This design was run with modified .lib files in place of the original ASAP7 PDK's. Gate delays, capacitances and power were changed (see the excerpt below), so these are not the results of the original ASAP7. The PDK's .lef, .gds and wire RC files are unchanged.

## src/rtl/uart_tx.sv

```systemverilog
// Frame-format types shared by the UART transmitter and its producers.
package uart_common;
    localparam logic       DATA_SEVEN    = 1'b0;
    localparam logic       DATA_EIGHT    = 1'b1;
    localparam logic [2:0] PAR_NONE      = 3'b000;
    localparam logic [2:0] PAR_EVEN      = 3'b100;
    localparam logic [2:0] PAR_ODD       = 3'b101;
    localparam logic [2:0] PAR_MARK      = 3'b110;
    localparam logic [2:0] PAR_SPACE     = 3'b111;
    localparam logic       STOP_ONE      = 1'b0;
    localparam logic       STOP_TWO      = 1'b1;
    localparam logic [1:0] FLOW_NONE     = 2'd0;
    localparam logic [1:0] FLOW_RTS_CTS  = 2'd1;
    localparam logic [1:0] FLOW_DSR_DTR  = 2'd2;
    localparam logic [1:0] FLOW_XON_XOFF = 2'd3;

    typedef struct packed {
        logic [2:0]  reserved;
        logic [1:0]  flow_control;
        logic        stop_bits;
        logic [2:0]  parity;
        logic        data_bits;
        logic [23:0] samples_per_bit;
    } uart_config_t;
endpackage

// Serial UART transmitter: start, 7/8 data bits LSB first, optional parity, 1/2 stop bits.
// Flow control gates only the start of a frame; a frame in flight always completes.
module uart_tx
    import uart_common::*;
(
    input  logic         clk_i,
    input  logic         reset_ni,
    input  uart_config_t cfg_i,
    input  logic [7:0]   data_i,
    input  logic         valid_i,
    output logic         ready_o,
    input  logic         cts_i,
    input  logic         dsr_i,
    input  logic         xoff_i,
    output logic         tx_o,
    output logic         busy_o
);
    typedef enum logic [2:0] {
        S_IDLE, S_START, S_DATA, S_PARITY, S_STOP1, S_STOP2
    } state_e;

    state_e      r_state, w_state_nxt;
    logic [23:0] r_cnt, w_cnt_nxt;
    logic [2:0]  r_idx, w_idx_nxt;
    logic        r_tx, w_tx_nxt;
    logic        r_run;
    logic [7:0]  r_data;
    logic [23:0] r_per_m1;
    logic        r_eight;
    logic [2:0]  r_parity;
    logic        r_two;

    logic        w_go;
    logic        w_xfer;
    logic        w_par_bit;
    logic [2:0]  w_last_idx;
    logic [23:0] w_per_in_m1;
    logic        w_unused;

    assign w_unused = ^cfg_i.reserved;

    assign w_go = (cfg_i.flow_control == FLOW_NONE)
                | ((cfg_i.flow_control == FLOW_RTS_CTS)  & cts_i)
                | ((cfg_i.flow_control == FLOW_DSR_DTR)  & dsr_i)
                | ((cfg_i.flow_control == FLOW_XON_XOFF) & ~xoff_i);

    // r_run keeps ready_o low while reset is held and on the first cycle after.
    assign ready_o = r_run & (r_state == S_IDLE) & w_go;
    assign w_xfer  = valid_i & ready_o;
    assign busy_o  = (r_state != S_IDLE);
    assign tx_o    = r_tx;

    assign w_per_in_m1 = (cfg_i.samples_per_bit == 24'd0) ? 24'd0
                                                          : cfg_i.samples_per_bit - 24'd1;
    assign w_last_idx  = r_eight ? 3'd7 : 3'd6;

    // r_data has bit 7 cleared for 7-bit frames, so XOR over all 8 bits is correct.
    always_comb begin
        case (r_parity[1:0])
            2'b00:   w_par_bit = ^r_data;
            2'b01:   w_par_bit = ~^r_data;
            2'b10:   w_par_bit = 1'b1;
            default: w_par_bit = 1'b0;
        endcase
    end

    always_comb begin
        w_state_nxt = r_state;
        w_cnt_nxt   = r_cnt;
        w_idx_nxt   = r_idx;
        w_tx_nxt    = r_tx;
        if (r_state == S_IDLE) begin
            w_tx_nxt = 1'b1;
            if (w_xfer) begin
                w_state_nxt = S_START;
                w_cnt_nxt   = w_per_in_m1;
                w_tx_nxt    = 1'b0;
            end
        end else if (r_cnt != 24'd0) begin
            w_cnt_nxt = r_cnt - 24'd1;
        end else begin
            w_cnt_nxt = r_per_m1;
            case (r_state)
                S_START: begin
                    w_state_nxt = S_DATA;
                    w_idx_nxt   = 3'd0;
                    w_tx_nxt    = r_data[0];
                end
                S_DATA: begin
                    if (r_idx == w_last_idx) begin
                        if (r_parity[2]) begin
                            w_state_nxt = S_PARITY;
                            w_tx_nxt    = w_par_bit;
                        end else begin
                            w_state_nxt = S_STOP1;
                            w_tx_nxt    = 1'b1;
                        end
                    end else begin
                        w_idx_nxt = r_idx + 3'd1;
                        w_tx_nxt  = r_data[r_idx + 3'd1];
                    end
                end
                S_PARITY: begin
                    w_state_nxt = S_STOP1;
                    w_tx_nxt    = 1'b1;
                end
                S_STOP1: begin
                    w_tx_nxt = 1'b1;
                    if (r_two) begin
                        w_state_nxt = S_STOP2;
                    end else begin
                        w_state_nxt = S_IDLE;
                        w_cnt_nxt   = 24'd0;
                    end
                end
                default: begin
                    w_state_nxt = S_IDLE;
                    w_cnt_nxt   = 24'd0;
                    w_tx_nxt    = 1'b1;
                end
            endcase
        end
    end

    always_ff @(posedge clk_i or negedge reset_ni) begin
        if (!reset_ni) begin
            r_state <= S_IDLE;
            r_cnt   <= 24'd0;
            r_idx   <= 3'd0;
            r_tx    <= 1'b1;
            r_run   <= 1'b0;
        end else begin
            r_state <= w_state_nxt;
            r_cnt   <= w_cnt_nxt;
            r_idx   <= w_idx_nxt;
            r_tx    <= w_tx_nxt;
            r_run   <= 1'b1;
        end
    end

    // Shadow copy of byte and format, so cfg_i may change freely mid-frame.
    always_ff @(posedge clk_i or negedge reset_ni) begin
        if (!reset_ni) begin
            r_data   <= 8'd0;
            r_per_m1 <= 24'd0;
            r_eight  <= 1'b0;
            r_parity <= 3'd0;
            r_two    <= 1'b0;
        end else if (w_xfer) begin
            r_data   <= (cfg_i.data_bits == DATA_EIGHT) ? data_i : {1'b0, data_i[6:0]};
            r_per_m1 <= w_per_in_m1;
            r_eight  <= (cfg_i.data_bits == DATA_EIGHT);
            r_parity <= cfg_i.parity;
            r_two    <= (cfg_i.stop_bits == STOP_TWO);
        end
    end
endmodule

```

## config.mk

```make
export PLATFORM = asap7
export DESIGN_NAME = uart_tx
export DESIGN_NICKNAME = d
export VERILOG_FILES = /design/src/rtl/uart_tx.sv
export SDC_FILE = /design/constraint.sdc
export NUM_CORES = 1
export LEC_CHECK = 0
export BUFFER_PORTS_ARGS = -buffer_cell BUFx3_ASAP7_75t_R
export CAP_MARGIN = 20
export CORE_MARGIN = 2
export CORE_UTILIZATION = 36
export CORNER = WC
export DETAILED_ROUTE_END_ITERATION = 6
export MAX_ROUTING_LAYER = M5
export PLACE_DENSITY_LB_ADDON = 0.3
export RECOVER_POWER = 100
export SLEW_MARGIN = 20
export SYNTH_ARGS = -nofsm -noshare
export SYNTH_HDL_FRONTEND = slang
export SYNTH_SLANG_ARGS = --single-unit
export WC_NLDM_LIB_FILES = /design/modified/asap7sc7p5t_AO_RVT_SS_nldm_211120.lib /design/modified/asap7sc7p5t_INVBUF_RVT_SS_nldm_220122.lib /design/modified/asap7sc7p5t_OA_RVT_SS_nldm_211120.lib /design/modified/asap7sc7p5t_SIMPLE_RVT_SS_nldm_211120.lib /design/modified/asap7sc7p5t_SEQ_RVT_SS_nldm_220123.lib
```

## constraint.sdc

```tcl
# times in ps, capacitances in fF
create_clock -name clk_i -period 510 [get_ports clk_i]
set_clock_uncertainty 20 [all_clocks]
set_input_delay 25.5 -clock clk_i [delete_from_list [all_inputs] [get_ports clk_i]]
set_output_delay 25.5 -clock clk_i [all_outputs]
set_load 1 [all_outputs]
```

## asap7_excerpts/config.mk

```make
# Some lines of asap7/config.mk
# A value set with ?= is a default, which the design's own settings replace.
export DONT_USE_CELLS          = *x1p*_ASAP7* *xp*_ASAP7*
export DONT_USE_CELLS          += SDF* ICG*
export PLACE_DENSITY ?= 0.60
export MIN_ROUTING_LAYER       ?= M2
export MIN_CLK_ROUTING_LAYER   ?= M4
export MAX_ROUTING_LAYER       ?= M7
```

## asap7_excerpts/tech.lef

```lef
# Some lines of asap7/lef/asap7_tech_1x_201209.lef
LAYER M1
  TYPE ROUTING ;
  DIRECTION VERTICAL ;
  PITCH 0.036 ;
  WIDTH 0.018 ;
END M1
LAYER M2
  TYPE ROUTING ;
  DIRECTION HORIZONTAL ;
  WIDTH 0.018 ;
  PITCH 0.045 0.036 ;
END M2
LAYER M3
  TYPE ROUTING ;
  DIRECTION VERTICAL ;
  PITCH 0.036 ;
  WIDTH 0.018 ;
END M3
LAYER M4
  TYPE ROUTING ;
  DIRECTION HORIZONTAL ;
  PITCH 0.048 ;
  WIDTH 0.024 ;
END M4
LAYER M5
  TYPE ROUTING ;
  DIRECTION VERTICAL ;
  PITCH 0.048 ;
  WIDTH 0.024 ;
END M5
LAYER M6
  TYPE ROUTING ;
  DIRECTION HORIZONTAL ;
  PITCH 0.064 ;
  WIDTH 0.032 ;
END M6
LAYER M7
  TYPE ROUTING ;
  DIRECTION VERTICAL ;
  PITCH 0.064 ;
  WIDTH 0.032 ;
  TYPE ROUTING ;
  DIRECTION VERTICAL ;
END M7
# Some lines of asap7/lef/asap7sc7p5t_28_R_1x_220121a.lef
SITE asap7sc7p5t
  CLASS CORE ;
  SIZE 0.054 BY 0.270 ;
END asap7sc7p5t
```

## asap7_excerpts/setRC.tcl

```tcl
# Some lines of asap7/setRC.tcl
# Resistance in kohm and capacitance in fF, per um of wire. Final timing uses extracted values instead.
set_layer_rc -layer M2 -resistance 4.62311E-02 -capacitance 1.84542E-01
set_layer_rc -layer M3 -resistance 3.63251E-02 -capacitance 1.53955E-01
set_layer_rc -layer M4 -resistance 2.03083E-02 -capacitance 1.89434E-01
set_layer_rc -layer M5 -resistance 1.93005E-02 -capacitance 1.71593E-01
set_layer_rc -layer M6 -resistance 1.18619E-02 -capacitance 1.76146E-01
set_layer_rc -layer M7 -resistance 1.25311E-02 -capacitance 1.47030E-01
set_wire_rc -signal -resistance 3.23151E-02 -capacitance 1.73323E-01
set_wire_rc -clock -resistance 5.13971E-02 -capacitance 1.44549E-01
```

## asap7_excerpts/modified/cells.lib

```liberty
/* Modified .lib (not the original ASAP7 values) */
/* An excerpt, not the whole library; the values are the modified ones that the flow read. It holds,
   for a selection of cell families, the type with the most instances after synthesis of run 1. It
   also covers part of the worst setup path after synthesis of run 1. Delay tables are given for
   some arcs of that path, cut to the rows and columns near its slews and loads. Of an arc's
   conditions, only those that set its delay on the path are kept. The other tables are samples, cut
   to their first index points. All files have the units and conditions of the first. Everything
   else is left out. */
/* /design/modified/asap7sc7p5t_AO_RVT_SS_nldm_211120.lib (modified) */
library (asap7sc7p5t_AO_RVT_SS_nldm_211120) {
  delay_model : table_lookup;
  capacitive_load_unit (1,ff);
  leakage_power_unit : "1pW";
  time_unit : "1ps";
  voltage_unit : "1V";
  input_threshold_pct_fall : 50;
  input_threshold_pct_rise : 50;
  nom_voltage : 0.63;
  output_threshold_pct_fall : 50;
  output_threshold_pct_rise : 50;
  slew_lower_threshold_pct_fall : 10;
  slew_lower_threshold_pct_rise : 10;
  slew_upper_threshold_pct_fall : 90;
  slew_upper_threshold_pct_rise : 90;
  lu_table_template (delay_template_7x7_x1) {
    variable_1 : input_net_transition;
    variable_2 : total_output_net_capacitance;
  }
  power_lut_template (power_template_7x7_x1) {
    variable_1 : input_transition_time;
    variable_2 : total_output_net_capacitance;
  }
  cell (AO21x1_ASAP7_75t_R) {
    area : 0.08748;
    leakage_power () {
      value : 1212.63;
    }
    pin (Y) {
      direction : output;
      function : "(A1 * A2) + (B)";
      timing () {
        related_pin : "A1";
        timing_sense : positive_unate;
        timing_type : combinational;
        cell_rise (delay_template_7x7_x1) {
          index_1 ("5, 10");
          index_2 ("0.72, 1.44");
          values ( \
            "26.2475, 31.8328", \
            "27.5907, 33.1793" \
          );
        }
      }
      internal_power () {
        related_pin : "B";
        when : "(!A1 * !A2)";
        rise_power (power_template_7x7_x1) {
          index_1 ("5, 10, 20");
          index_2 ("0.72, 1.44, 2.88");
          values ( \
            "0.0445864, 0.046049, 0.0471668", \
            "0.0432949, 0.0448141, 0.0460375", \
            "0.0409203, 0.0422645, 0.0437866" \
          );
        }
      }
    }
    pin (A1) {
      direction : input;
      capacitance : 0.483636;
    }
    pin (A2) {
      direction : input;
      capacitance : 0.496557;
    }
    pin (B) {
      direction : input;
      capacitance : 0.497393;
    }
  }
}
/* /design/modified/asap7sc7p5t_INVBUF_RVT_SS_nldm_220122.lib (modified) */
library (asap7sc7p5t_INVBUF_RVT_SS_nldm_211120) {
  lu_table_template (delay_template_7x7_x1) {
    variable_1 : input_net_transition;
    variable_2 : total_output_net_capacitance;
  }
  cell (BUFx2_ASAP7_75t_R) {
    area : 0.0729;
    leakage_power () {
      value : 1867.04;
    }
    pin (Y) {
      direction : output;
      function : "A";
      timing () {
        related_pin : "A";
        timing_sense : positive_unate;
        timing_type : combinational;
        cell_rise (delay_template_7x7_x1) {
          index_1 ("10, 20");
          index_2 ("2.88, 5.76, 11.52");
          values ( \
            "33.5231, 43.658, 63.5475", \
            "37.2806, 47.5303, 67.3418" \
          );
        }
      }
    }
    pin (A) {
      direction : input;
      capacitance : 0.47611;
    }
  }
  cell (INVx1_ASAP7_75t_R) {
    area : 0.04374;
    leakage_power () {
      value : 1081.95;
    }
    pin (Y) {
      direction : output;
      function : "!A";
      timing () {
        related_pin : "A";
        timing_sense : negative_unate;
        timing_type : combinational;
        cell_rise (delay_template_7x7_x1) {
          index_1 ("5, 10, 20");
          index_2 ("0.72, 1.44");
          values ( \
            "6.06098, 8.92021", \
            "7.14036, 10.0193", \
            "9.2781, 12.2176" \
          );
        }
      }
    }
    pin (A) {
      direction : input;
      capacitance : 0.497739;
    }
  }
}
/* /design/modified/asap7sc7p5t_OA_RVT_SS_nldm_211120.lib (modified) */
library (asap7sc7p5t_OA_RVT_SS_nldm_211120) {
  lu_table_template (delay_template_7x7_x1) {
    variable_1 : input_net_transition;
    variable_2 : total_output_net_capacitance;
  }
  power_lut_template (power_template_7x7_x1) {
    variable_1 : input_transition_time;
    variable_2 : total_output_net_capacitance;
  }
  cell (OA211x2_ASAP7_75t_R) {
    area : 0.11664;
    leakage_power () {
      value : 2850.79;
    }
    pin (Y) {
      direction : output;
      function : "(A1 * B * C) + (A2 * B * C)";
      internal_power () {
        related_pin : "C";
        when : "(!A1 * A2 * B)";
        rise_power (power_template_7x7_x1) {
          index_1 ("5, 10, 20");
          index_2 ("1.44, 2.88, 5.76");
          values ( \
            "0.1269, 0.130225, 0.134953", \
            "0.126303, 0.129638, 0.13441", \
            "0.125252, 0.128852, 0.133558" \
          );
        }
      }
    }
    pin (A1) {
      direction : input;
      capacitance : 0.475144;
    }
    pin (A2) {
      direction : input;
      capacitance : 0.505473;
    }
    pin (B) {
      direction : input;
      capacitance : 0.383189;
    }
    pin (C) {
      direction : input;
      capacitance : 0.393914;
    }
  }
  cell (OAI21x1_ASAP7_75t_R) {
    area : 0.11664;
    pin (Y) {
      direction : output;
      function : "(!A1 * !A2) + (!B)";
      timing () {
        related_pin : "B";
        timing_sense : negative_unate;
        timing_type : combinational;
        when : "(!A1 * A2)";
        cell_rise (delay_template_7x7_x1) {
          index_1 ("20, 40");
          index_2 ("0.72, 1.44");
          values ( \
            "10.6329, 13.0398", \
            "14.0358, 17.3973" \
          );
        }
      }
    }
    pin (A1) {
      direction : input;
      capacitance : 1.07965;
    }
    pin (A2) {
      direction : input;
      capacitance : 0.918085;
    }
    pin (B) {
      direction : input;
      capacitance : 1.22594;
    }
  }
}
/* /design/modified/asap7sc7p5t_SIMPLE_RVT_SS_nldm_211120.lib (modified) */
library (asap7sc7p5t_SIMPLE_RVT_SS_nldm_211120) {
  lu_table_template (delay_template_7x7_x1) {
    variable_1 : input_net_transition;
    variable_2 : total_output_net_capacitance;
  }
  cell (AND2x2_ASAP7_75t_R) {
    area : 0.08748;
    pin (Y) {
      direction : output;
      function : "(A * B)";
      timing () {
        related_pin : "A";
        timing_sense : positive_unate;
        timing_type : combinational;
        cell_rise (delay_template_7x7_x1) {
          index_1 ("20, 40, 80");
          index_2 ("1.44, 2.88");
          values ( \
            "21.696, 25.4884", \
            "24.958, 28.7032", \
            "30.0015, 33.9161" \
          );
        }
      }
    }
    pin (A) {
      direction : input;
      capacitance : 0.460921;
    }
    pin (B) {
      direction : input;
      capacitance : 0.5051;
    }
  }
  cell (AND3x1_ASAP7_75t_R) {
    area : 0.08748;
    leakage_power () {
      value : 1191.16;
    }
    pin (Y) {
      direction : output;
      function : "(A * B * C)";
    }
    pin (A) {
      direction : input;
      capacitance : 0.565128;
    }
    pin (B) {
      direction : input;
      capacitance : 0.526467;
    }
    pin (C) {
      direction : input;
      capacitance : 0.525653;
    }
  }
  cell (NAND2x1_ASAP7_75t_R) {
    area : 0.08748;
    leakage_power () {
      value : 1121.89;
    }
    pin (Y) {
      direction : output;
      function : "(!A) + (!B)";
      timing () {
        related_pin : "B";
        timing_sense : negative_unate;
        timing_type : combinational;
        cell_fall (delay_template_7x7_x1) {
          index_1 ("5, 10, 20, 40");
          index_2 ("0.72, 1.44, 2.88");
          values ( \
            "10.0439, 13.6475, 20.7988", \
            "11.8724, 15.4464, 22.5011", \
            "15.1541, 19.2265, 26.2767", \
            "19.5606, 25.153, 33.9569" \
          );
        }
      }
    }
    pin (A) {
      direction : input;
      capacitance : 1.03589;
    }
    pin (B) {
      direction : input;
      capacitance : 1.03538;
    }
  }
  cell (NOR2x1_ASAP7_75t_R) {
    area : 0.08748;
    leakage_power () {
      value : 1027.92;
    }
    pin (Y) {
      direction : output;
      function : "(!A * !B)";
      timing () {
        related_pin : "A";
        timing_sense : negative_unate;
        timing_type : combinational;
        cell_rise (delay_template_7x7_x1) {
          index_1 ("5, 10");
          index_2 ("0.72, 1.44");
          values ( \
            "11.7135, 15.6196", \
            "13.0845, 17.0196" \
          );
        }
      }
    }
    pin (A) {
      direction : input;
      capacitance : 0.977813;
    }
    pin (B) {
      direction : input;
      capacitance : 0.99388;
    }
  }
  cell (OR3x1_ASAP7_75t_R) {
    area : 0.08748;
    leakage_power () {
      value : 1466.12;
    }
    pin (Y) {
      direction : output;
      function : "(A) + (B) + (C)";
    }
    pin (A) {
      direction : input;
      capacitance : 0.620572;
    }
    pin (B) {
      direction : input;
      capacitance : 0.57732;
    }
    pin (C) {
      direction : input;
      capacitance : 0.577909;
    }
  }
  cell (OR4x1_ASAP7_75t_R) {
    area : 0.10206;
    pin (Y) {
      direction : output;
      function : "(A) + (B) + (C) + (D)";
      timing () {
        related_pin : "D";
        timing_sense : positive_unate;
        timing_type : combinational;
        cell_fall (delay_template_7x7_x1) {
          index_1 ("10, 20, 40");
          index_2 ("0.72, 1.44, 2.88");
          values ( \
            "55.0146, 61.0088, 70.6021", \
            "56.7197, 62.7218, 72.3121", \
            "59.7472, 65.7562, 75.3391" \
          );
        }
      }
    }
    pin (A) {
      direction : input;
      capacitance : 0.626006;
    }
    pin (B) {
      direction : input;
      capacitance : 0.576164;
    }
    pin (C) {
      direction : input;
      capacitance : 0.571614;
    }
    pin (D) {
      direction : input;
      capacitance : 0.593189;
    }
  }
  cell (TIEHIx1_ASAP7_75t_R) {
    area : 0.04374;
    leakage_power () {
      value : 1.23009;
    }
    pin (H) {
      direction : output;
      function : "1";
    }
  }
  cell (XOR2x2_ASAP7_75t_R) {
    area : 0.16038;
    leakage_power () {
      value : 2863.63;
    }
    pin (Y) {
      direction : output;
      function : "(A * !B) + (!A * B)";
      timing () {
        related_pin : "A";
        timing_sense : positive_unate;
        timing_type : combinational;
        when : "!B";
        cell_rise (delay_template_7x7_x1) {
          index_1 ("5, 10, 20");
          index_2 ("1.44, 2.88");
          values ( \
            "26.2412, 31.0915", \
            "27.3983, 32.2382", \
            "29.3916, 34.2313" \
          );
        }
      }
    }
    pin (A) {
      direction : input;
      capacitance : 0.8642;
    }
    pin (B) {
      direction : input;
      capacitance : 0.919179;
    }
  }
}
/* /design/modified/asap7sc7p5t_SEQ_RVT_SS_nldm_220123.lib (modified) */
library (asap7sc7p5t_SEQ_RVT_SS_nldm_220123) {
  lu_table_template (delay_template_7x7) {
    variable_1 : input_net_transition;
    variable_2 : total_output_net_capacitance;
  }
  power_lut_template (passive_power_template_7x1) {
    variable_1 : input_transition_time;
  }
  cell (DFFASRHQNx1_ASAP7_75t_R) {
    area : 0.37908;
    leakage_power () {
      value : 3684.04;
    }
    pin (QN) {
      direction : output;
      function : "IQN";
      timing () {
        related_pin : "CLK";
        timing_sense : non_unate;
        timing_type : rising_edge;
        cell_rise (delay_template_7x7) {
          index_1 ("5, 10, 20");
          index_2 ("0.72, 1.44, 2.88");
          values ( \
            "46.7549, 51.796, 60.1551", \
            "47.8969, 52.9471, 61.3039", \
            "50.2023, 55.2573, 63.6151" \
          );
        }
      }
    }
    pin (CLK) {
      direction : input;
      capacitance : 0.329826;
      internal_power () {
        when : "(!D * !RESETN * !SETN * !QN)";
        rise_power (passive_power_template_7x1) {
          index_1 ("5, 10, 20");
          values ( \
            "0.114625, 0.113776, 0.112431" \
          );
        }
      }
    }
    pin (D) {
      direction : input;
      capacitance : 0.401136;
    }
    pin (RESETN) {
      direction : input;
      capacitance : 0.535059;
    }
    pin (SETN) {
      direction : input;
      capacitance : 0.780072;
    }
    ff (IQN,IQNN) {
      clear : "!SETN";
      clocked_on : "CLK";
      next_state : "!D";
      preset : "!RESETN";
    }
  }
}
```

The following results are with the modified .lib, not the original.
[Cells and area after synthesis of run 1, for the excerpt's cell types]
Cells by type
  DFFASRHQNx1: number 69, total area 26.157 sq um
  AO21x1: number 39, total area 3.412 sq um
  OR3x1: number 35, total area 3.062 sq um
  INVx1: number 31, total area 1.356 sq um
  OA211x2: number 29, total area 3.383 sq um
  BUFx2: number 27, total area 1.968 sq um
  OAI21x1: number 24, total area 2.799 sq um
  NOR2x1: number 24, total area 2.100 sq um
  AND3x1: number 23, total area 2.012 sq um
  NAND2x1: number 22, total area 1.925 sq um
  AND2x2: number 21, total area 1.837 sq um
  XOR2x2: number 17, total area 2.726 sq um
  OR4x1: number 5, total area 0.510 sq um
  TIEHIx1: number 1, total area 0.044 sq um
  types not in the excerpt (28): number 111, total area 14.493 sq um
  total: number 478, total area 67.782 sq um

[Slew, load and delay along the worst setup path after synthesis of run 1]
No wires, ideal clock.
Start of the path
  path kind: register -> register
  clock arrival at the launching flip-flop: 0.0 ps
Arcs
  DFFASRHQNx1: arc CLK to QN, transitions rise to rise, input transition 0.0 ps, fanout 1, output load 0.48 fF, arc delay 43.9 ps, arrival at the output 43.9 ps
  BUFx2: arc A to Y, transitions rise to rise, input transition 16.1 ps, fanout 6, output load 4.76 fF, arc delay 42.5 ps, arrival at the output 86.4 ps
  AND5x1: arc B to Y, transitions rise to rise, input transition 41.8 ps, fanout 8, output load 5.55 fF, arc delay 63.0 ps, arrival at the output 149.4 ps
  AND3x1: arc A to Y, transitions rise to rise, input transition 61.3 ps, fanout 1, output load 0.48 fF, arc delay 30.2 ps, arrival at the output 179.6 ps
  BUFx2: arc A to Y, transitions rise to rise, input transition 12.1 ps, fanout 10, output load 6.76 fF, arc delay 47.9 ps, arrival at the output 227.5 ps
  AND3x1: arc A to Y, transitions rise to rise, input transition 56.4 ps, fanout 2, output load 1.05 fF, arc delay 32.6 ps, arrival at the output 260.1 ps
  BUFx2: arc A to Y, transitions rise to rise, input transition 17.1 ps, fanout 10, output load 5.46 fF, arc delay 45.4 ps, arrival at the output 305.5 ps
  AND2x2: arc A to Y, transitions rise to rise, input transition 46.9 ps, fanout 3, output load 2.09 fF, arc delay 27.5 ps, arrival at the output 333.0 ps
  NAND2x1: arc B to Y, transitions rise to fall, input transition 15.8 ps, fanout 3, output load 2.09 fF, arc delay 20.8 ps, arrival at the output 353.8 ps
  OR4x1: arc D to Y, transitions fall to fall, input transition 30.6 ps, fanout 1, output load 1.23 fF, arc delay 62.5 ps, arrival at the output 416.4 ps
  OAI21x1: arc B to Y, transitions fall to rise, input transition 26.4 ps, fanout 1, output load 0.40 fF, arc delay 10.5 ps, arrival at the output 426.9 ps
At the end point
  arrival: 426.9 ps
  data required time: 467.4 ps
  setup slack: 40.6 ps

The following results are with the modified .lib, not the original.
==> reports/summary.txt, run 1 <==
status - finished, final reports clean
Core ar. - 184 sq um
number of global-route vias before repair - 5,183
Worst setup SP type - flip-flop
Ys Warns - 1
Syn Area/Cell - 0.142 sq um
gr usage total - 8.48%
Worst VDD drop - 612 uV
CP Capture Type - flip-flop
fraction of layout instances using a drive strength above 1 - 43.6%
Post-Syn Area - 67.8 sq um
vias per cell - 6.84
CTS Buf Count - 9
CTS Sinks - 69
HP Class - in2reg
reg-to-reg setup timing slack - 29 ps
post-synth cell types - 42
port bufs - 47
Setup Fix Bufs, Post-CTS - 0
DRC viols - 0
GR Overflow Total - 0
largest net degree at the start of global routing - 30
ys flop type - DFFASRHQNx1
Die Wd - 17.7 um
CTS tree - done
slew margin rel. - 39.8%
DR pass1 iterations - 3
fin. max-slew vios - 0
gpl congestion - 0.657
Hold Path Cell Cnt - 5
full die area - 314 sq um
post-CTS sizing - 0
Hold Crit Endpoint - r_per_m1[6]
via count - 5,462
Yosys reg bits - 69
HP Start - cfg_i[5]
reg-to-reg endpoint - r_cnt[6]
CP arrival - 537 ps
post-route design area - 85.7 sq um
clk slew on worst S/H paths - 31 ps
Crit Path Class - reg2reg
static leakage - 1020 nW
H-tree levels - 3
hpwl dp - 1200 um
CP required - 566 ps
Clock Latency Late Sink - 97 ps
DRT Wirelength - 1670 um
Post-Synthesis Cells - 478
final hold vios - 0
worst r2r src - r_cnt[16]
setup violators final - 0
Initial Utilization - 36.8%
initial DRC count - 97
Area Overhead vs Synth - 26.4%
Root Buffer Master - BUFx4
Period Utilization, post-route - 94.3%
sequential element share of the synthesized area - 38.6%
Power Density - 1600 nW/um^2
drt wl/cell - 2.09 um
RSZ-0062 raised after global routing - false
CTS Buffer Depth - 2
Post-DRT Antenna Nets - 0
number of diodes - 0
first-pass GRT wire length - 2690 um
minimum clock period - 481 ps
Worst Path Max Fanout - 13
Max Cap Viol - 0
Setup TNS - 0 ps
Worst R2R Path Depth - 7
Async S/R FF share, synth - 100%
DP Area - 77.6 sq um
Top-Level Pins - 51
actual slew at the worst max-slew pin - 193 ps
Fmax achieved - 2080 MHz
# rows - 50
Die Y - 17.7 um
# nets final - 742
-- routing by layer --
metal	GRT usage (%)	routed length [um]
M2	13.9	627
M3	14.0	882
M4	2.32	132
M5	1.16	24
M6	-	0
M7	-	0
-- flip-flops by register name (all words and copies together) (netlist names) --
signal    flops
r_cnt        24
r_data        8
r_eight       1
r_idx         3
r_parity      3
r_per_m1     24
r_run         1
r_state       3
r_two         1
tx_o          1
-- stage by stage --
stage	instances	util, %	setup WS [ps]	power, W	hold WS (ps)
floorplan	547	-	40.6	0.0000641	-21.1
global placement	688	42.1	24.4	0.0000733	30.7
detailed placement	688	42.1	19.9	0.0000736	31.3
CTS	793	46.4	33.6	0.000137	0.107
global route	799	46.4	19.4	0.000144	3.25
finish	799	46.4	29.3	0.000137	7.88
-- cell usage after synthesis, drive strengths merged, types with 12 or more instances --
master | n | area share, %
OR3 | 35 | 4.5
OAI22 | 12 | 2.6
OA211 | 29 | 5.0
OAI21 | 24 | 4.1
NAND2 | 22 | 2.8
AOI21 | 14 | 2.4
AND2 | 21 | 2.7
OA21 | 17 | 2.6
XOR2 | 17 | 4.0
DFFASRHQN | 69 | 39
XNOR2 | 13 | 3.1
BUF | 31 | 3.8
AO21 | 40 | 5.2
INV | 31 | 2.0
NOR2 | 25 | 3.3
AND3 | 23 | 3.0
-- worst max path at each step --
stage                   start   endpoint  slack, ps  cells after the start
CTS                 r_cnt[16]  r_cnt[10]         34                      7
global placement     cfg_i[1]  r_cnt[18]         24                      8
floorplan            r_cnt[0]   r_idx[2]         41                     10
global route        r_cnt[16]  r_cnt[10]         19                      7
finish              r_cnt[16]   r_cnt[6]         29                      7
detailed placement   cfg_i[1]  r_cnt[18]         20                      8
-- area by class of cell --
cell class	instances	area, sq um
flip-flops and latches	69	26.2
clock inverters	5	0.306
inverters	31	1.36
clock buffers	11	1.17
well taps	100	2.92
fillers	914	98.8
repair buffers	167	13.0
tie cells	70	3.06
multi-input cells	346	37.7
-- worst max-delay path, stage by stage, from the launching register on --
cell	delay (ps)
DFFASRHQNx1	67
AND5x1	63
NAND3x1	29
OR3x1	104
BUFx3	70
OR3x1	45
OA211x2	45
NOR2x1	14
-- report_power, final --
| group | total (W) | switching, W | internal [W] |
|---|---|---|---|
| combinational | 0.0000246 | 0.0000135 | 0.0000103 |
| clock | 0.0000581 | 0.0000376 | 0.0000205 |
| sequential | 0.0000541 | 0.000000756 | 0.0000532 |
-- layout by cell type, fill, tap and decap left out, types with 5 or more instances in the layout --
cell and count:
OR2x2 10, AND3x1 23, BUFx2 114, NAND2x1 22, OAI22x1 12, INVx1 31
OR3x1 35, OA211x2 29, BUFx4 9, OA21x2 17, BUFx3 53, XNOR2x2 13
AND2x2 21, OR4x1 5, AND4x1 6, NOR2x1 24, DFFASRHQNx1 69, XOR2x2 17
TIEHIx1 70, AO21x1 39, AOI21x1 14, OAI21x1 24
-- logic make-up after synthesis --
logic type	after synthesis	share of synthesized area (%)
XOR/XNOR	30	7.10
other	1	0.0645
AO/OA/AOI/OAI	153	26.1
AND/OR/NAND/NOR	163	22.4
buffers and inverters	62	5.76
flip-flops	69	38.6
-- timing repair --
item,CTS,global route
endpoints found under the setup margin,0,0
hold buffers,89,6
hold endpoints to repair,107,7
(Power assumes the default switching activity.)
==> run 2, diff against run 1 <==
ABC_AREA = 1   (was unset)
CAP_MARGIN = unset   (was 20)
PLACE_DENSITY = 0.53   (was unset)
PLACE_DENSITY_LB_ADDON = unset   (was 0.3)
The following results are with the modified .lib, not the original.
==> reports/summary.txt, run 2 <==
status - finished, final reports clean
cell mode on critical path - AND3x1
Syn Area/Cell - 0.124 sq um (-13%)
actual slew at the worst max-slew pin - 194 ps (+1.19 ps)
# nets final - 881 (+19%)
Worst Path Max Fanout - 31 (+18)
full die area - 344 sq um (+9.5%)
setup ws final - 62.8 ps (+33.6 ps)
vias per cell - 6.30 (-7.8%)
first-pass GRT wire length - 2800 um (+4.2%)
Top-Level Pins - 51 (unchanged)
Async S/R FF share, synth - 100% (unchanged)
CP Capture Type - flip-flop
most common cell after layout, fill and taps aside - INVx1
gr usage total - 8.15% (-0.33 points)
Worst setup SP type - flip-flop
Post-DRT Antenna Nets - 0 (unchanged)
via count - 5,945 (+8.8%)
Area Overhead vs Synth - 22.6%
Buf+Inv Stages, Crit Path - 2 (+1)
setup violators final - 0 (unchanged)
Core ar. - 207 sq um (+12%)
CTS Sinks - 69 (unchanged)
post-route design area - 93.3 sq um (+8.9%)
Post-Synthesis Cells - 614 (+28%)
# rows - 53 (+6.0%)
critical path launch point - r_state[1]
GR Overflow Total - 0 (unchanged)
number of diodes - 0 (unchanged)
static leakage - 947 nW (-6.7%)
Max Cap Viol - 0 (unchanged)
Critical Path Max Stage Delay - 105 ps (about the same)
Crit Path Class - reg2reg
Post-Syn Area - 76.1 sq um (+12%)
WP depth - 6 (-1)
initial DRC count - 66 (-32%)
placed insts - 823 (+20%)
reg-to-reg setup timing slack - 63 ps (+34 ps)
CP required - 571 ps (+5 ps)
H-tree levels - 3 (unchanged)
clk slew on worst S/H paths - 32 ps (about the same)
DR pass1 iterations - 4 (+1)
Worst R2R Path Depth - 6 (-1)
Critical Path End - r_state[0]
port bufs - 47 (unchanged)
Fmax achieved - 2240 MHz (+7.5%)
fraction of layout instances using a drive strength above 1 - 31.3% (-12 points)
Largest regs - r_cnt x24, r_per_m1 x24, r_data x8
DRT Wirelength - 1750 um (+4.9%)
Ys Warns - 1 (unchanged)
Post-Place Worst Slack - 93.2 ps (+73.3 ps)
DRC viols - 0 (unchanged)
HP Class - in2reg
Initial Utilization - 36.8% (about the same)
ys flop type - DFFASRHQNx1
RSZ-0062 raised after global routing - false
post-synth cell types - 32 (-24%)
commonest cells after routing, fill and taps aside - INVx1 (126), BUFx2 (113), AND3x1 (78), OAI21x1 (78), TIEHIx1 (70)
gpl congestion - 0.620 (-5.6%)
family with the most delay on the worst path - simple AND/OR/NAND/NOR gates
hpwl dp - 1240 um (+3.6%)
Die Wd - 18.5 um (+4.6%)
non-filler cells in the finished layout - 943 (+18%)
cell taking the most area after synthesis - DFFASRHQNx1
Period Utilization, post-route - 87.7% (-6.6 points)
Root Buffer Master - BUFx4
count leader, synth - INVx1
minimum clock period - 447 ps (-33.6 ps)
Yosys reg bits - 69 (unchanged)
Die Y - 18.5 um (+4.6%)
Clock Latency Late Sink - 97 ps (about the same)
CTS Buf Count - 9 (unchanged)
Post-synth top cells - INVx1 (126), AND3x1 (78), OAI21x1 (78), DFFASRHQNx1 (69), NOR2x1 (63)
Setup TNS - 0 ps (unchanged)
Core Util, Final - 45.1% (-1.4 points)
slew margin rel. - 39.4% (-0.37 points)
worst r2r src - r_state[1]
reg-to-reg endpoint - r_state[0]
top-area cell type share of the netlist area - 34.4% (-4.2 points)
critical path, cell by cell - AND3x1 > BUFx3 > NOR2x1 > INVx1 > AND3x1 > AO21x1
largest net degree at the start of global routing - 56 (+87%)
CTS tree - done
final hold vios - 0 (unchanged)
Worst VDD drop - 1330 uV (+120%)
DP Area - 84.7 sq um (+9.2%)
Synth area leaders - DFFASRHQNx1 (34%), OAI21x1 (12%), AND3x1 (9.0%)
CP max-delay cell - BUFx3
CP arrival - 508 ps (-29 ps)
fin. max-slew vios - 0 (unchanged)
Power Density - 5640 nW/um^2 (+250%)
CTS Buffer Depth - 2 (unchanged)
sequential element share of the synthesized area - 34.4% (-4.2 points)
number of global-route vias before repair - 5,673 (+9.5%)
fillers - 1,150 (+26%)
drt wl/cell - 1.85 um (-11%)
-- run 2: worst min path at each step --
stage | start | end | slack (ps) | cells past startpoint
final | valid_i | r_per_m1[4] | 9 | 4
after global routing | cfg_i[23] | r_cnt[3] | 3 | 6
after CTS | cfg_i[15] | r_per_m1[15] | 0.5 | 5
after detailed placement | r_per_m1[19] | r_per_m1[19] | 31 | 1
after global placement | r_per_m1[8] | r_per_m1[8] | 31 | 1
after floorplan | reset_ni | tx_o | -21 | 0
-- run 2: layer usage --
metal	vias up	wire length [um]	global-route usage, %
M7	-	0	-
M1	2351	-	-
M4	31	101	1.15
M3	221	834	12.5
M5	0	52	2.10
M6	0	0	-
M2	3342	759	14.6
-- run 2: kinds of logic after synthesis --
family,share of synthesized area [%]
other,0.0575
buffers and inverters,10.7
and+or+nand+nor,23.7
DFF,34.4
xor gates and xnor gates,7.37
AOI/OAI and AO/OA,23.8
-- run 2: worst register-to-register path: stages, from the launching register on --
cell,delay (ps)
DFFASRHQNx1,72
AND3x1,37
BUFx3,105
NOR2x1,98
INVx1,41
AND3x1,32
AO21x1,28
-- run 2: power by group --
part / switching [W] / leakage [nW] / total [W] / internal (W)
registers: 0.0000575 / 154 / 0.000170 / 0.000112
logic: 0.000162 / 771 / 0.000300 / 0.000137
clock network: 0.0000389 / 21.7 / 0.0000559 / 0.0000170
-- run 2: cell type report --
cell class              instances  area [sq um]  share of cell area, %
multi-input cells             394          41.6                   44.5
flip-flops and latches         69          26.2                   28.0
repair buffers                159          12.3                   13.2
inverters                     130          5.83                   6.25
well taps                     106          3.09                   3.31
tie cells                      70          3.06                   3.28
clock buffers                   9         0.919                  0.985
clock inverters                 6         0.365                  0.391
-- run 2: repair_timing --
item,4_1_cts,5_1_grt
gates resized for setup,0,0
setup buffers,0,0
endpoints found under the hold margin,115,17
hold buffers,100,3
-- run 2: through the flow --
stage          total power, W  hold WS (ps)
3_3_place_gp         0.000458          31.2
3_5_place_dp         0.000462          31.4
2_1_floorplan        0.000420         -21.1
4_1_cts              0.000529         0.498
6_report             0.000526          8.56
5_1_grt              0.000556          3.33
==> run 3, diff against run 2 <==
REMOVE_ABC_BUFFERS = 1   (was unset)
The following results are with the modified .lib, not the original.
==> reports/summary.txt, run 3 (synthesis gave the netlist of run 2 again) <==
status - finished, final reports clean
Area Overhead vs Synth - 22.7%
CP required - 568 ps (-3 ps)
WL M3 - 859 um (+3.0%)
Worst VDD drop - 1750 uV (+31%)
gpl congestion - 0.625 (+0.79%)
fin. max-slew vios - 0 (unchanged)
Die Wd - 18.5 um (unchanged)
Core ar. - 207 sq um (unchanged)
first-pass GRT wire length - 2780 um (-0.71%)
hpwl dp - 1250 um (+0.79%)
RSZ-0062 raised after global routing - false
Root Buffer Master - BUFx4
commonest cells after routing, fill and taps aside - INVx1 (126), BUFx2 (112), AND3x1 (78), OAI21x1 (78), TIEHIx1 (70)
Power Density - 5690 nW/um^2 (+0.94%)
actual slew at the worst max-slew pin - 272 ps (+77.7 ps)
number of global-route vias before repair - 5,470 (-3.6%)
# rows - 53 (unchanged)
DRT Wirelength - 1750 um (+0.40%)
Crit Path Class - reg2reg
clk slew on worst S/H paths - 33 ps (+2 ps)
placed insts - 821 (-0.24%)
CTS tree - done
CTS Sinks - 69 (unchanged)
CP max-delay cell - BUFx2
fraction of layout instances using a drive strength above 1 - 31.1% (-0.16 points)
critical path, cell by cell - AND3x1 > AND4x2 > AND2x6 > NAND2x1 > BUFx2 > OAI22x1 > BUFx2
drt wl/cell - 1.86 um (+0.61%)
slew margin rel. - 15.2% (-24 points)
Top-Level Pins - 51 (unchanged)
Hold Path Cell Cnt - 6 (+2)
port bufs - 47 (unchanged)
Period Utilization, post-route - 91.6% (+4.0 points)
minimum clock period - 467 ps (+20.2 ps)
HP Class - in2reg
DRC viols - 0 (unchanged)
Worst Path Max Fanout - 36 (+16%)
area of the multi-input gates - 41.6 sq um (+0.21%)
Core Util, Final - 45.1% (+0.049 points)
fillers - 1,117 (-2.9%)
post-CTS sizing - 0 (unchanged)
setup violators final - 0 (unchanged)
Die Y - 18.5 um (unchanged)
largest net degree at the start of global routing - 42 (-25%)
Worst setup SP type - flip-flop
CTS Buffer Depth - 2 (unchanged)
sequential cell area - 26.2 sq um (unchanged)
final hold vios - 0 (unchanged)
Clock Latency Late Sink - 97 ps (about the same)
Initial Utilization - 36.8% (unchanged)
DR pass1 iterations - 2 (-2)
Max Cap Viol - 0 (unchanged)
post-route design area - 93.4 sq um (+0.11%)
Post-DRT Antenna Nets - 0 (unchanged)
static leakage - 947 nW (about the same)
vias per cell - 6.13 (-2.8%)
gr usage total - 8.18% (+0.028 points)
CP Capture Type - flip-flop
Worst R2R Path Depth - 7 (+1)
Largest regs - r_cnt x24, r_per_m1 x24, r_data x8
non-filler cells in the finished layout - 941 (-0.21%)
CTS Buf Count - 9 (unchanged)
full die area - 344 sq um (unchanged)
H-tree levels - 3 (unchanged)
initial DRC count - 109 (+65%)
Setup Fix Bufs, Post-CTS - 0 (unchanged)
most common cell after layout, fill and taps aside - INVx1
cell mode on critical path - BUFx2
# nets final - 878 (-0.34%)
DP Area - 84.5 sq um (-0.21%)
Fmax achieved - 2140 MHz (-4.3%)
Critical Path Max Stage Delay - 74 ps (-31 ps)
routed length on M2 - 753 um (-0.79%)
CP arrival - 525 ps (+17 ps)
number of diodes - 0 (unchanged)
GR Overflow Total - 0 (unchanged)
via count - 5,764 (-3.0%)
M4 wire length - 96 um (-5.0%)
run 3: cell count changes in the layout (fill, tap and decap cells not counted), sizes merged:
| cell | change |
|---|---|
| INV | -2 |
run 3: cell type report:
type / count / area share, %
Clock buffer: 12 / 1.33
Inverter: 130 / 6.24
Timing Repair Buffer: 156 / 13.0
Tie cell: 70 / 3.28
Clock inverter: 4 / 0.297
Sequential cell: 69 / 28.0
Multi-Input combinational cell: 394 / 44.6
Tap cell: 106 / 3.31
run 3: final timing paths:
check / startpoint / to / slack, ps
min in group asynchronous: reset_ni / r_run / 34
min: cfg_i[23] / r_cnt[2] / 6
max in group asynchronous: reset_ni / r_cnt[8] / 281
max: r_state[1] / r_per_m1[17] / 43
max reg2reg: r_state[1] / r_per_m1[17] / 43
min reg2reg: r_per_m1[8] / r_per_m1[8] / 30
run 3: timing repair:
| item | CTS | global route |
|---|---|---|
| endpoints found under the setup margin | 0 | 0 |
| hold buffers | 104 | 0 |
| hold endpoints to repair | 113 | 0 |
run 3: stage by stage:
step	setup TNS, ps	worst slack, ps	total power, W	hold WS (ps)
final	0	42.7	0.000532	5.57
after global routing	0	26.4	0.000563	0.612
after CTS	0	54.0	0.000536	1.32
after detailed placement	0	58.6	0.000461	31.4
after global placement	0	63.6	0.000457	31.1
after floorplan	-471	-34.6	0.000415	-21.1
run 3: worst max-delay path: cells and delay by family, from the launching register on:
kind | cells | cell delay (ps)
buffers and inverters | 2 | 107
AOI/OAI and AO/OA | 1 | 25
and+or+nand+nor | 4 | 202
DFF | 1 | 73
run 3: metal layers:
layer | track usage [%] | part of all wire [%]
M2 | 14.4 | 43
M3 | 12.8 | 49
M4 | 1.44 | 5.5
M5 | 1.83 | 2.5
M6 | - | 0
M7 | - | 0
run 3: power by group:
group / leakage (nW) / internal (W) / total [W] / switching (W)
combinational: 767 / 0.000138 / 0.000302 / 0.000162
sequential: 154 / 0.000112 / 0.000169 / 0.0000569
clock: 25.8 / 0.0000215 / 0.0000606 / 0.0000391
total: 947 / 0.000272 / 0.000532 / 0.000258
